### src/rtl/seq_mult_pkg.sv
// Shared types and constants for the sequential shift-add multiplier.
// Optional two's complement mode is enabled with SEQ_MULT_SIGNED_EN.
package seq_mult_pkg;

    localparam int DEFAULT_WIDTH = 8;

    localparam logic [1:0] ST_IDLE = 2'd0;
    localparam logic [1:0] ST_CALC = 2'd1;
    localparam logic [1:0] ST_DONE = 2'd2;

    typedef enum logic [1:0] {
        IDLE = ST_IDLE,
        CALC = ST_CALC,
        DONE = ST_DONE
    } state_t;

endpackage

### src/rtl/seq_multiplier_shift_add_step.sv
// One combinational add-and-shift iteration of the multiplier datapath.
// The upper half takes the conditional sum, the lower half shifts in its LSB.
module shift_add_step #(
    parameter int WIDTH = 8
) (
    input  logic [WIDTH-1:0] hi,
    input  logic [WIDTH-1:0] lo,
    input  logic [WIDTH-1:0] mcand,
    output logic [WIDTH-1:0] hi_next,
    output logic [WIDTH-1:0] lo_next
);

    logic [WIDTH:0] addend;
    logic [WIDTH:0] sum;

    always_comb begin
        addend  = lo[0] ? {1'b0, mcand} : {(WIDTH + 1){1'b0}};
        // One extra bit keeps the carry, which shifts into the top of hi.
        sum     = {1'b0, hi} + addend;
        hi_next = sum[WIDTH:1];
        lo_next = {sum[0], lo[WIDTH-1:1]};
    end

endmodule

### src/rtl/seq_multiplier.sv
// Sequential shift-add multiplier: WIDTH cycles per product, IDLE/CALC/DONE FSM.
// Define SEQ_MULT_SIGNED_EN for two's complement operands and product.
module seq_multiplier
    import seq_mult_pkg::*;
#(
    parameter int WIDTH = DEFAULT_WIDTH
) (
    input  logic                 clk,
    input  logic                 rst,
    input  logic                 start,
    input  logic [WIDTH-1:0]     a,
    input  logic [WIDTH-1:0]     b,
    output logic                 busy,
    output logic                 done,
    output logic [2*WIDTH-1:0]   p
);

    localparam int CW = $clog2(WIDTH + 1);
    localparam logic [CW-1:0] CNT_LOAD = CW'(WIDTH);
    localparam logic [CW-1:0] CNT_LAST = CW'(1);

    state_t state;
    state_t state_next;

    logic [CW-1:0]    cnt;
    logic [WIDTH-1:0] mcand;
    logic [WIDTH-1:0] hi;
    logic [WIDTH-1:0] lo;
    logic [WIDTH-1:0] hi_next;
    logic [WIDTH-1:0] lo_next;
    logic [WIDTH-1:0] a_mag;
    logic [WIDTH-1:0] b_mag;
    logic [2*WIDTH-1:0] prod;
    logic [2*WIDTH-1:0] p_next;

    shift_add_step #(
        .WIDTH(WIDTH)
    ) u_step (
        .hi     (hi),
        .lo     (lo),
        .mcand  (mcand),
        .hi_next(hi_next),
        .lo_next(lo_next)
    );

    assign prod = {hi_next, lo_next};

`ifdef SEQ_MULT_SIGNED_EN
    logic neg;

    assign a_mag  = a[WIDTH-1] ? -a : a;
    assign b_mag  = b[WIDTH-1] ? -b : b;
    assign p_next = neg ? -prod : prod;
`else
    assign a_mag  = a;
    assign b_mag  = b;
    assign p_next = prod;
`endif

    assign busy = (state != IDLE);
    assign done = (state == DONE);

    always_comb begin
        state_next = state;
        unique case (state)
            IDLE:    if (start) state_next = CALC;
            CALC:    if (cnt == CNT_LAST) state_next = DONE;
            DONE:    state_next = IDLE;
            default: state_next = IDLE;
        endcase
    end

    always_ff @(posedge clk) begin
        if (rst) begin
            state <= IDLE;
        end else begin
            state <= state_next;
        end
    end

    // p is written only from the final step, so partial sums never appear.
    always_ff @(posedge clk) begin
        if (rst) begin
            cnt   <= '0;
            mcand <= '0;
            hi    <= '0;
            lo    <= '0;
            p     <= '0;
`ifdef SEQ_MULT_SIGNED_EN
            neg   <= 1'b0;
`endif
        end else begin
            unique case (state)
                IDLE: begin
                    if (start) begin
                        mcand <= a_mag;
                        lo    <= b_mag;
                        hi    <= '0;
                        cnt   <= CNT_LOAD;
`ifdef SEQ_MULT_SIGNED_EN
                        neg   <= a[WIDTH-1] ^ b[WIDTH-1];
`endif
                    end
                end
                CALC: begin
                    hi  <= hi_next;
                    lo  <= lo_next;
                    cnt <= cnt - CNT_LAST;
                    if (cnt == CNT_LAST) begin
                        p <= p_next;
                    end
                end
                default: begin
                end
            endcase
        end
    end

endmodule

### config.mk
export PLATFORM = ihp-sg13g2
export DESIGN_NAME = seq_multiplier
export DESIGN_NICKNAME = d
export VERILOG_FILES = /design/src/rtl/seq_mult_pkg.sv /design/src/rtl/seq_multiplier_shift_add_step.sv /design/src/rtl/seq_multiplier.sv
export SDC_FILE = /design/constraint.sdc
export NUM_CORES = 1
export LEC_CHECK = 0
export BUFFER_PORTS_ARGS = -buffer_cell sg13g2_buf_4
export CORE_MARGIN = 18
export CORE_UTILIZATION = 52
export DETAILED_ROUTE_END_ITERATION = 16
export MAX_ROUTING_LAYER = Metal4
export PLACE_DENSITY = 0.87
export SLEW_MARGIN = 30
export SYNTH_ARGS = -nofsm -noshare
export SYNTH_HDL_FRONTEND = slang
export SYNTH_SLANG_ARGS = --single-unit
### constraint.sdc
create_clock -name clk -period 1.08 [get_ports clk]
set_input_delay 0.216 -clock clk [delete_from_list [all_inputs] [get_ports clk]]
set_output_delay 0.216 -clock clk [all_outputs]
set_load 0.005 [all_outputs]
# --- Word-level counts from Yosys, hierarchy flattened ---
# Index checks and enable logic that the tools add are counted.
# Widths: inputs -> output; s select.
totals:
  input_bits: 19
  word_cells: 30
  out_inout_bits: 18
  regBits: 46
classes:
  addsub: 2
  reduce_logical: 7
  eq_ne: 5
  mux: 10
ops:
  columns: ["operator", "n"]
  rows:
  - ["$pmux 8 s2", 2]
  - ["$mux 8", 3]
  - ["$add 8x9->9", 1]
  - ["$pmux 4 s2", 1]
  - ["$reduce_and 2->1", 4]
  - ["$eq 4x1->1 const B", 1]
  - ["$mux 2", 2]
  - ["$mux 4", 1]
  - ["$ne 2x2->1 const B", 2]
  - ["$pmux 2 s2", 1]
  - ["$reduce_bool 2->1", 2]
  - ["$sub 4x1->4 const B", 1]
  - ["$eq 2x1->1 const B", 1]
  - ["$eq 2x2->1 const B", 1]
  - ["$logic_not 2->1", 1]

# --- Longest topological paths before layout ---
# Gate-level depths: netlist (run 1).
depth:
  depth_word: 3
  ltp_mapped: 8
  mapped_depth_nobuf: 7

# --- By module ---
# A second synthesis (run 1) with hierarchy kept.
unflattened:
  hier_cells: 344
  hier_area_um2: 5196.3
modules_own_cells:
  columns: ["mod", "seq_area_each_um2", "area_per_inst_um2", "n_inst", "cells_per_inst"]
  rows:
  - ["seq_multiplier", 2253.5, 4136.8, 1, 236]
  - ["shift_add_step", 0.0, 1059.5, 1, 108]

# --- Worst setup path after synthesis (run 1) ---
# Ideal clock, no wire load.
synth_timing:
  path_type: "flip-flop to flip-flop"
  from: "register hi[0]"
  to: "register hi[6]"
  required_ns: 0.950
  arrival_time_ns: 1.017
  path_slack_ns: -0.067
  stages_incl_launch_ff: 8
  setup_ns: 0.130
  synth_period_minus_slack_ns: 1.147
  cell_sequence: "dfrbpq_1 and2_1 a221oi_1 or4_1 a221oi_1 nor2_2 xnor2_1 o21ai_1"
synth_between:
  elab_chain_len: 2
synth_lines:
  columns: ["element", "line_no", "source"]
  rows:
  - ["start: declaration", "seq_multiplier.sv:27", "logic [WIDTH-1:0] hi;"]
  - ["start signal: assignment", "seq_multiplier.sv:106", "hi <= hi_next;"]
  - ["$add 8x9->9", "seq_multiplier_shift_add_step.sv:19", "sum = {1'b0, hi} + addend;"]
  - ["$pmux 8 s2", "seq_multiplier.sv:93", "unique case (state)"]
# Every way passes these cells.
# A chain may end at the register's enable or synchronous reset.

# --- Worst setup path after layout (run 1) ---
layout_timing:
  from: "register hi[1]"
  to: "register p[13]"
layout_between:
  elab_chain_len: 1
layout_lines:
  columns: ["element", "line_no", "source"]
  rows:
  - ["$add 8x9->9", "seq_multiplier_shift_add_step.sv:19", null]
  - ["end signal: assignment", "seq_multiplier.sv:110", "p <= p_next;"]
  - ["end: declaration", "seq_multiplier.sv:15", "output logic [2*WIDTH-1:0] p"]
# Every way passes these cells.

==> metrics.txt, run 1 <==
DR WL Metal4=~410 um; final worst setup slack=-0.233 ns; # diodes=0; Final ANT Viol Nets=0; clock skew=~0.0074 ns; Final #Nets=a little under 500; Hold Crit Depth=3; DR iter-0 viols=165; Setup crit end kind=flip-flop; Final GP Congestion=~0.58; Die Area=17,100 sq um; drt wl/cell=between 20 and 25 um; fill cell count=378; crit path max fanout=3; Reg clk slew, reported paths=about 0.05 ns; Area Growth Syn to Fin=35.6%; #FFs+latches synth=46; gr usage total=0.117; Yosys warning count=1; commonest non-fill, non-tap cell in the layout=buf_1; DRT Metal2 WL=5.49 mm; final setup fails=14; Arrival @ worst endpoint=1.43 ns; total negative slack=-2.58 ns; worst-margin pin slew=between 0.15 and 0.2 ns; TritonCTS clock tree=built; worst r2r dst=p[13]; total CTS buffers=9; Die X=roughly 130 um; n_taps=0; I/O pins=37; failing checks=setup timing; share of cells above drive strength 1=0.197; total grt overflow=0; mean area per synthesized cell=about 15 sq um; Longest Clk Path Bufs=2; fin crit period=approximately 1.3 ns; Seq/Total Area, Yosys=0.484; DP Worst Slack=-0.142 ns; area of the core=about 8500 sq um; post-synth top area share=0.484; Metal3 WL=3.90 mm; most frequent cells in the layout=buf_1, nand2_1, buf_4; max-cap viol count=0; Hold Path End=mcand[0]; Yosys top cell by area=dfrbpq_1; max_slew headroom=0.922; Final Hold Viols=0; Req. time, crit path=approximately 1.2 ns; H-tree Lvls=3; post-DP HPWL=~7.4 mm; fmax=approximately 0.76 GHz; cell row count=24; Reg-to-Reg Start=hi[1]; Vias=approximately 2.5k; initial antenna violation count=0; Multi-input gate area=2220 sq um; max-fanout violation count=0; Netlist cell types=32; Worst IR Drop VDD=between 5 and 6 mV; r2r worst-path depth=8; ranking of synthesized cells by area=dfrbpq_1, nand2_1, o21ai_1; Root Buffer=buf_4; Hold Crit Start=a[0]; part of the cycle the worst path needs=1.22; cell area after synthesis=approximately 4700 sq um; detail-routed via count per cell=approximately 5.4; die height=131 um; Slew Limit Fails=0; vias in the first global route=around 2.6k; sequential cell area=approximately 2300 sq um; port bufs=36; RSZ-0062 raised after global routing=yes; drt pass-1 iters=4; worst-skew pair later-pin latency=between 0.2 and 0.25 ns; Final Routed Wirelength=9.79 mm; reg2reg setup slack=-0.23 ns; DRC viols=0; Sink Count=46; Leak=182 nW; Worst setup SP type=flip-flop; first-pass GRT wire length=around 16 mm; largest net degree at the start of global routing=9; cell count after synthesis=around 300; pwr dens=roughly 570 nW/um^2; outcome=complete, but fails checks; Crit Path Class=reg2reg; Hold/Removal Path Class=in2reg; Initial Util=0.545
## critical path: stages (launching register included)
cell and delay, ns:
dfrbpq_2 0.21, buf_2 0.08, a22oi_1 0.08, o21ai_1 0.20, a22oi_1 0.12, nand2b_1 0.14, xnor2_1 0.15, o21ai_1 0.11
and2_1 0.10
## cells in the mapped netlist, drive strengths merged
cell type and count:
nor4 4, a221oi 4, nor2 27, inv 11, nand4 7, nor3 4
and3 1, a22oi 5, xnor2 8, or4 1, a21oi 32, nor2b 1
o21ai 36, and2 7, nand2 57, dfrbpq 46, buf 15, nand2b 17
xor2 8, tiehi 1, or2 5, a21o 4, nand3 6
## flip-flops by register name (all words and copies together), names as in the netlist
register	count
cnt	4
hi	8
lo	8
mcand	8
p	16
state	2
## cell type report
class | count | share of cell area
Sequential cell | 46 | 0.359
Multi-Input combinational cell | 234 | 0.352
Timing Repair Buffer | 120 | 0.199
Tie cell | 46 | 0.0529
Clock buffer | 14 | 0.0265
Inverter | 11 | 0.0101
Clock inverter | 2 | 0.00173
## through the flow
step                      power, mW  instance area (sq um)   util  hold slack [ns]  cells
final                          3.59                   6310  0.739            0.149    473
after global routing           3.73                   6310  0.739            0.124    473
after CTS                      3.59                   6220  0.729            0.138    472
after detailed placement       2.82                   5870  0.688            0.297    440
after global placement         2.81                   5870  0.688            0.291    440
after floorplan                2.67                   4980      -            0.275    352
## power by group
part	internal (mW)	switching [mW]	total (mW)
Clock	0.364	0.397	0.761
Sequential	2.39	0.0416	2.43
Combinational	0.183	0.212	0.395
Total	2.94	0.650	3.59
## kinds of logic after synthesis
kind of cell | synth area share
simple gates | 0.248
other cells | 0.00156
xor+xnor | 0.0499
compound gates | 0.168
buf+inv | 0.0488
flops | 0.484
## how the worst max path moves through the flow
| stage | startpoint | endpoint | slack [ns] | cells past startpoint |
|---|---|---|---|---|
| finish | hi[1] | p[13] | -0.23 | 8 |
| CTS | mcand[1] | hi[3] | -0.15 | 7 |
| floorplan | hi[0] | hi[6] | -0.03 | 7 |
| global placement | hi[1] | p[12] | -0.08 | 7 |
| global route | mcand[1] | hi[6] | -0.32 | 9 |
| detailed placement | mcand[0] | hi[6] | -0.14 | 7 |
## what timing repair did
action	4_1_cts	5_1_grt
setup buffers	16	10
pin swaps	19	32
resized for setup	11	21
endpoints found under the hold margin	0	0
hold buffers	0	0
setup endpoints to repair	22	27
## layer usage
layer	track usage	share of wire	vias to the layer above
Metal1	-	-	1361
Metal2	0.237	0.56	1103
Metal5	-	0	-
Metal3	0.112	0.40	73
Metal4	0.00193	0.041	0
Power figures use the tool's default switching activity.
==> run 2, diff against run 1 <==
--- a/config.mk
+++ b/config.mk
@@ -6,6 +6,7 @@
 export NUM_CORES = 1
 export LEC_CHECK = 0
 export BUFFER_PORTS_ARGS = -buffer_cell sg13g2_buf_4
+export CORE_ASPECT_RATIO = 1.5
 export CORE_MARGIN = 18
 export CORE_UTILIZATION = 52
 export DETAILED_ROUTE_END_ITERATION = 16
==> metrics.txt, run 2 (synthesis results as in run 1) <==
Final Hold Viols=0 (unchanged); max_slew headroom=0.913 (was 0.922); post-DP HPWL=7.52 mm (was 7.39 mm); die height=152 um (was 131 um); max FFs per register=16 (unchanged); Leak=193 nW (was 182 nW); Crit Path Class=reg2reg (unchanged); crit path max fanout=3 (unchanged); part of the cycle the worst path needs=1.18 (was 1.22); worst-skew pair later-pin latency=0.23 ns (was 0.24 ns); final worst setup slack=-0.190 ns (was -0.233 ns); Longest Clk Path Bufs=2 (unchanged); Req. time, crit path=1.17 ns (was 1.20 ns); port bufs=36 (unchanged); total grt overflow=0 (unchanged); drt wl/cell=21.3 um (was 20.7 um); Multi-input gate area=2210 sq um (was 2220 sq um); Die Area=17,200 sq um (was 17,100 sq um); fmax=0.787 GHz (was 0.762 GHz); Final Routed Wirelength=9.79 mm (about the same); outcome=complete, but fails checks (unchanged); commonest non-fill, non-tap cell in the layout=buf_1 (unchanged); largest net degree at the start of global routing=9 (unchanged); cell row count=30 (was 24); final setup fails=14 (unchanged); Final GP Congestion=0.586 (was 0.583); Initial Util=0.534 (was 0.545); failing checks=setup timing (unchanged); Final #Nets=479 (was 487); slowest stage delay, CP=0.20 ns (was 0.21 ns); RSZ-0062 raised after global routing=yes (unchanged); Setup crit end kind=flip-flop (unchanged); # diodes=0 (unchanged); max-fanout violation count=0 (unchanged); Arrival @ worst endpoint=1.36 ns (was 1.43 ns); Area Growth Syn to Fin=33.1% (was 35.6%); cell area after layout=6190 sq um (was 6310 sq um); Final Power=3.51 mW (was 3.59 mW); Root Buffer=buf_4 (unchanged); I/O pins=37 (unchanged); Sink Count=46 (unchanged); Top reg by flops=p (unchanged); Worst IR Drop VDD=11.0 mV (was 5.34 mV); initial antenna violation count=0 (unchanged); DR iter-0 viols=278 (was 165); clock skew=0.00856 ns (was 0.00739 ns); vias in the first global route=2,591 (was 2,552); Worst setup SP type=flip-flop (unchanged); most frequent cells in the layout=buf_1, nand2_1, buf_4 (unchanged); Hold/Removal Path Class=in2reg (unchanged); Reg-to-Reg Start=hi[1] (unchanged); Buf+Inv Stages, Crit Path=2 (was 1); n_taps=0 (unchanged); r2r worst-path depth=9 (was 8); CP startpoint=hi[1] (unchanged); reg2reg setup slack=-0.19 ns (was -0.23 ns); DRT Metal2 WL=6.04 mm (was 5.49 mm); gr usage total=0.113 (was 0.117); CP Depth=9 (was 8); Placed Instance Area=5870 sq um (about the same); area of the core=8710 sq um (was 8530 sq um); drt pass-1 iters=4 (unchanged); delay-heaviest family, CP=simple AND/OR/NAND/NOR gates (was compound AO/OA/AOI/OAI gates); worst r2r dst=hi[6] (was p[13]); detail-routed via count per cell=5.57 (was 5.36); total CTS buffers=9 (unchanged); max-cap viol count=0 (unchanged); Reg clk slew, reported paths=0.05 ns (about the same); Critical Path End=hi[6] (was p[13]); first-pass GRT wire length=15.8 mm (was 16.1 mm); DRC viols=0 (unchanged); DR WL Metal4=700 um (was 406 um); Die X=113 um (was 131 um); fin crit period=1.27 ns (was 1.31 ns); H-tree Lvls=3 (unchanged); Slew Limit Fails=0 (unchanged); crit-path cells=buf_2 -> and2_1 -> a221oi_1 -> buf_2 -> or4_1 -> a221oi_1 -> nor2_2 -> xnor2_1 -> o21ai_1 (was buf_2 -> a22oi_1 -> o21ai_1 -> a22oi_1 -> nand2b_1 -> xnor2_1 -> o21ai_1 -> and2_1); Metal3 WL=3.05 mm (was 3.90 mm); TritonCTS clock tree=built (unchanged); Vias=2,560 (was 2,537); worst-margin pin slew=0.218 ns (was 0.197 ns); Worst path slowest cell=dfrbpq_2 (unchanged); share of cells above drive strength 1=0.196 (was 0.197); pwr dens=567 nW/um^2 (was 569 nW/um^2); fill cell count=426 (was 378); sequential cell area=2260 sq um (about the same); Final ANT Viol Nets=0 (unchanged)
==> run 2: how the worst min path moves through the flow <==
stage,slack (ns),from,depth (start not counted),endpoint
after CTS,0.14,a[5],3,mcand[5]
after detailed placement,0.30,p[6],2,p[6]
final,0.15,a[7],3,mcand[7]
after global placement,0.29,hi[7],2,hi[7]
after floorplan,0.28,hi[7],2,hi[7]
after global routing,0.13,a[5],3,mcand[5]
==> run 2: cell type report <==
type / count / area share
multi-input combinational: 234 / 0.357
clock buffer: 9 / 0.0211
inverter: 11 / 0.00996
sequential: 46 / 0.366
timing repair buffer: 112 / 0.191
clock inverter: 2 / 0.00176
tie: 46 / 0.0539
==> run 2: stage by stage <==
step / TNS, ns / hold slack [ns] / cells / util / worst slack, ns
final: -2.05 / 0.153 / 460 / 0.711 / -0.190
after detailed placement: -1.17 / 0.297 / 440 / 0.674 / -0.164
after global routing: -3.14 / 0.134 / 460 / 0.711 / -0.260
after CTS: -1.61 / 0.137 / 457 / 0.699 / -0.169
after global placement: -0.792 / 0.293 / 440 / 0.674 / -0.113
after floorplan: -0.0715 / 0.275 / 352 / - / -0.0339
==> run 2: power by group <==
part	internal (mW)	switching, mW
Combinational	0.177	0.209
Sequential	2.39	0.0457
Clock	0.312	0.372
==> run 2: tightest hold or removal path, delay by kind of cell <==
kind,cells,cell delay [ns]
buf+inv,1,0.06
simple gates,1,0.03
compound gates,1,0.05
==> run 2: repair_timing <==
action	in CTS	in global routing
gates cloned	0	0
hold buffers	0	0
setup endpoints to repair	13	30
gates resized for setup	8	19
pin swaps	20	17
setup buffers	6	3
==> run 2: metal layers <==
layer	GRT usage	part of all wire	vias to the layer above
Metal1	-	-	1342
Metal2	0.243	0.62	1104
Metal3	0.0940	0.31	114
Metal4	0.00615	0.072	0
Metal5	-	0	-
==> run 3, diff against run 2 <==
--- a/config.mk
+++ b/config.mk
@@ -8,11 +8,12 @@
 export BUFFER_PORTS_ARGS = -buffer_cell sg13g2_buf_4
 export CORE_ASPECT_RATIO = 1.5
 export CORE_MARGIN = 18
-export CORE_UTILIZATION = 52
+export CORE_UTILIZATION = 53
 export DETAILED_ROUTE_END_ITERATION = 16
 export MAX_ROUTING_LAYER = Metal4
 export PLACE_DENSITY = 0.87
 export SLEW_MARGIN = 30
 export SYNTH_ARGS = -nofsm -noshare
 export SYNTH_HDL_FRONTEND = slang
+export SYNTH_HIERARCHICAL = 1
 export SYNTH_SLANG_ARGS = --single-unit
==> metrics.txt, run 3 <==
drt pass-1 iters=4 (unchanged); failing checks=setup timing (unchanged); max-cap viol count=0 (unchanged); worst-skew pair later-pin latency=0.23 ns (about the same); gr usage total=0.117 (was 0.113); Initial Util=0.553 (was 0.534); Final ANT Viol Nets=0 (unchanged); # diodes=0 (unchanged); Worst setup SP type=flip-flop (unchanged); Slew Limit Fails=0 (unchanged); Sink Count=46 (unchanged); Setup crit end kind=flip-flop (unchanged); Longest Clk Path Bufs=2 (unchanged); total CTS buffers=9 (unchanged); Netlist cell types=31 (was 32); r2r worst-path depth=9 (unchanged); fmax=0.727 GHz (was 0.787 GHz); Commonest cells post-synth=dfrbpq_1, o21ai_1, nor2b_1 (was nand2_1, dfrbpq_1, o21ai_1); sequential share of power=0.665 (was 0.695); I/O pins=37 (unchanged); cell area after synthesis=5200 sq um (was 4650 sq um); Yosys warning count=4 (was 1); max_slew headroom=0.898 (was 0.913); Vias=2,871 (was 2,560); Worst path most repeated cell=mux2_1; mean area per synthesized cell=15.1 sq um (was 15.2 sq um); Final Power=3.66 mW (was 3.51 mW); fin crit period=1.38 ns (was 1.27 ns); Arrival @ worst endpoint=1.50 ns (was 1.36 ns); outcome=complete, but fails checks (unchanged); cell count after synthesis=344 (was 307); GRT Metal4 Usage=0.00398 (was 0.00615); Sw Share=0.191 (was 0.179); largest net degree at the start of global routing=9 (unchanged); detail-routed via count per cell=5.72 (was 5.57); port bufs=36 (unchanged); slowest stage delay, CP=0.20 ns (about the same); pwr dens=539 nW/um^2 (was 567 nW/um^2); area of the core=9390 sq um (was 8710 sq um); #FFs+latches synth=46 (unchanged); first-pass GRT wire length=17.3 mm (was 15.8 mm); RSZ-0062 raised after global routing=yes (unchanged); Final Hold Viols=0 (unchanged); final worst setup slack=-0.296 ns (was -0.190 ns); max FFs per register=16 (unchanged); n_taps=0 (unchanged); Placed Instance Area=6450 sq um (was 5870 sq um); cell area after layout=6790 sq um (was 6190 sq um); Cell Int Power=2.96 mW (was 2.88 mW); combinational power share=0.126 (was 0.110); post-DP HPWL=8.27 mm (was 7.52 mm); clock skew=0.00867 ns (was 0.00856 ns); commonest non-fill, non-tap cell in the layout=buf_1 (unchanged); part of the cycle the worst path needs=1.27 (was 1.18); DR iter-0 viols=250 (was 278); share of cells above drive strength 1=0.195 (was 0.196); most frequent cells in the layout=buf_1, buf_4, tiehi (was buf_1, nand2_1, buf_4); Metal2 Use GR=0.255 (was 0.243); hold buffer count at CTS=0 (unchanged); Final GP Congestion=0.641 (was 0.586); Hold/Removal Path Class=in2reg (unchanged); Root Buffer=buf_4 (unchanged); H-tree Lvls=3 (unchanged); Final #Nets=517 (was 479); Seq/Total Area, Yosys=0.434 (was 0.484); drt wl/cell=21.6 um (was 21.3 um); ranking of synthesized cells by area=dfrbpq_1, o21ai_1, nor2b_1 (was dfrbpq_1, nand2_1, o21ai_1); post-synth top area share=0.434 (was 0.484); fill cell count=444 (was 426); Area Growth Syn to Fin=30.7% (was 33.1%); max-fanout violation count=0 (unchanged); Leak=203 nW (was 193 nW); Yosys top cell by area=dfrbpq_1 (unchanged); DP Worst Slack=-0.306 ns (was -0.164 ns); Top reg by flops=p (unchanged); Worst path slowest cell=dfrbpq_2 (unchanged); crit-path cells=and3_1 -> a221oi_1 -> buf_2 -> o21ai_1 -> a21o_1 -> mux2_1 -> xnor2_1 -> nor2b_2 -> mux2_1 (was buf_2 -> and2_1 -> a221oi_1 -> buf_2 -> or4_1 -> a221oi_1 -> nor2_2 -> xnor2_1 -> o21ai_1); TritonCTS clock tree=built (unchanged); vias in the first global route=2,778 (was 2,591); Metal3 Resource Use GR=0.0988 (was 0.0940); Synth Flop Type=dfrbpq_1 (unchanged); total grt overflow=0 (unchanged); Worst IR Drop VDD=6.32 mV (was 11.0 mV); die height=157 um (was 152 um); Crit Path Class=reg2reg (unchanged); worst-margin pin slew=0.255 ns (was 0.218 ns); Top Usage Layer GRT=Metal2 (unchanged); Hold Crit Depth=2 (was 3); Final Routed Wirelength=10.8 mm (was 9.79 mm); Clk pwr share=0.210 (was 0.195); cell row count=31 (was 30); Reg clk slew, reported paths=0.05 ns (about the same); Die X=117 um (was 113 um); crit path max fanout=5 (was 3); initial antenna violation count=0 (unchanged); DRC viols=0 (unchanged); final setup fails=14 (unchanged); net switching power=0.700 mW (was 0.627 mW); most frequent cell after synthesis=dfrbpq_1 (was nand2_1); Req. time, crit path=1.20 ns (was 1.17 ns); Die Area=18,400 sq um (was 17,200 sq um)
==> run 3: layout make-up <==
type | instances | area [sq um] | area share
tie cells | 46 | 334 | 0.0491
inverters | 18 | 98.0 | 0.0144
clock buffers | 13 | 160 | 0.0235
clock inverters | 2 | 10.9 | 0.00160
flip-flops and latches | 46 | 2270 | 0.334
repair buffers | 125 | 1240 | 0.183
multi-input cells | 252 | 2680 | 0.394
==> run 3: power groups by stage <==
| stage | Sequential, mW | Combinational [mW] | Clock, mW |
|---|---|---|---|
| 6_report | 2.43 | 0.460 | 0.768 |
| 5_1_grt | 2.44 | 0.506 | 0.850 |
| 4_1_cts | 2.43 | 0.435 | 0.784 |
| 3_5_place_dp | 2.46 | 0.426 | 0 |
| 3_3_place_gp | 2.46 | 0.409 | 0 |
| 2_1_floorplan | 2.45 | 0.285 | 0 |
==> run 3: path summary, 6_finish.rpt <==
kind,end,slack (ns),startpoint
worst min register to register,lo[2],0.33,lo[2]
worst max register to register,p[11],-0.30,mcand[0]
worst min-delay path,cnt[0],0.13,rst
worst max-delay path,p[11],-0.30,mcand[0]
==> run 3: through the flow <==
step	hold slack (ns)	std cells	TNS [ns]	utilization
6_report	0.132	502	-3.16	0.723
5_1_grt	0.119	502	-4.52	0.723
4_1_cts	0.124	500	-3.02	0.713
3_5_place_dp	0.311	484	-3.00	0.687
3_3_place_gp	0.299	484	-2.19	0.687
2_1_floorplan	0.277	389	-2.32	-
==> run 3: cell families (layout without fill, tap and decap cells) <==
family	Yosys count	in the layout	synth area share
AND/OR/NAND/NOR	138	138	0.237
AO/OA/AOI/OAI	85	85	0.166
flip-flops	46	46	0.434
buffers and inverters	45	158	0.0684
multiplexers	18	18	0.0629
XOR/XNOR	11	11	0.0307
other	1	46	0.00140
==> run 3: what timing repair did <==
item | in CTS | in global routing
setup buffers | 1 | 2
pin swaps | 11 | 16
resized for setup | 18 | 23
gates cloned | 0 | 0
setup endpoints to repair | 16 | 26
==> run 3: routing by layer <==
metal	up-vias	wire (um)
Metal5	-	0
Metal1	1483	-
Metal2	1251	6270
Metal4	0	788
Metal3	137	3770
==> run 3: worst max-delay path, delay by kind of cell (launching register included) <==
kind	cells	cell delay, ns
XOR/XNOR	1	0.10
buffers and inverters	1	0.12
AND/OR/NAND/NOR	2	0.22
multiplexers	2	0.27
AO/OA/AOI/OAI	3	0.33
flip-flops	1	0.20
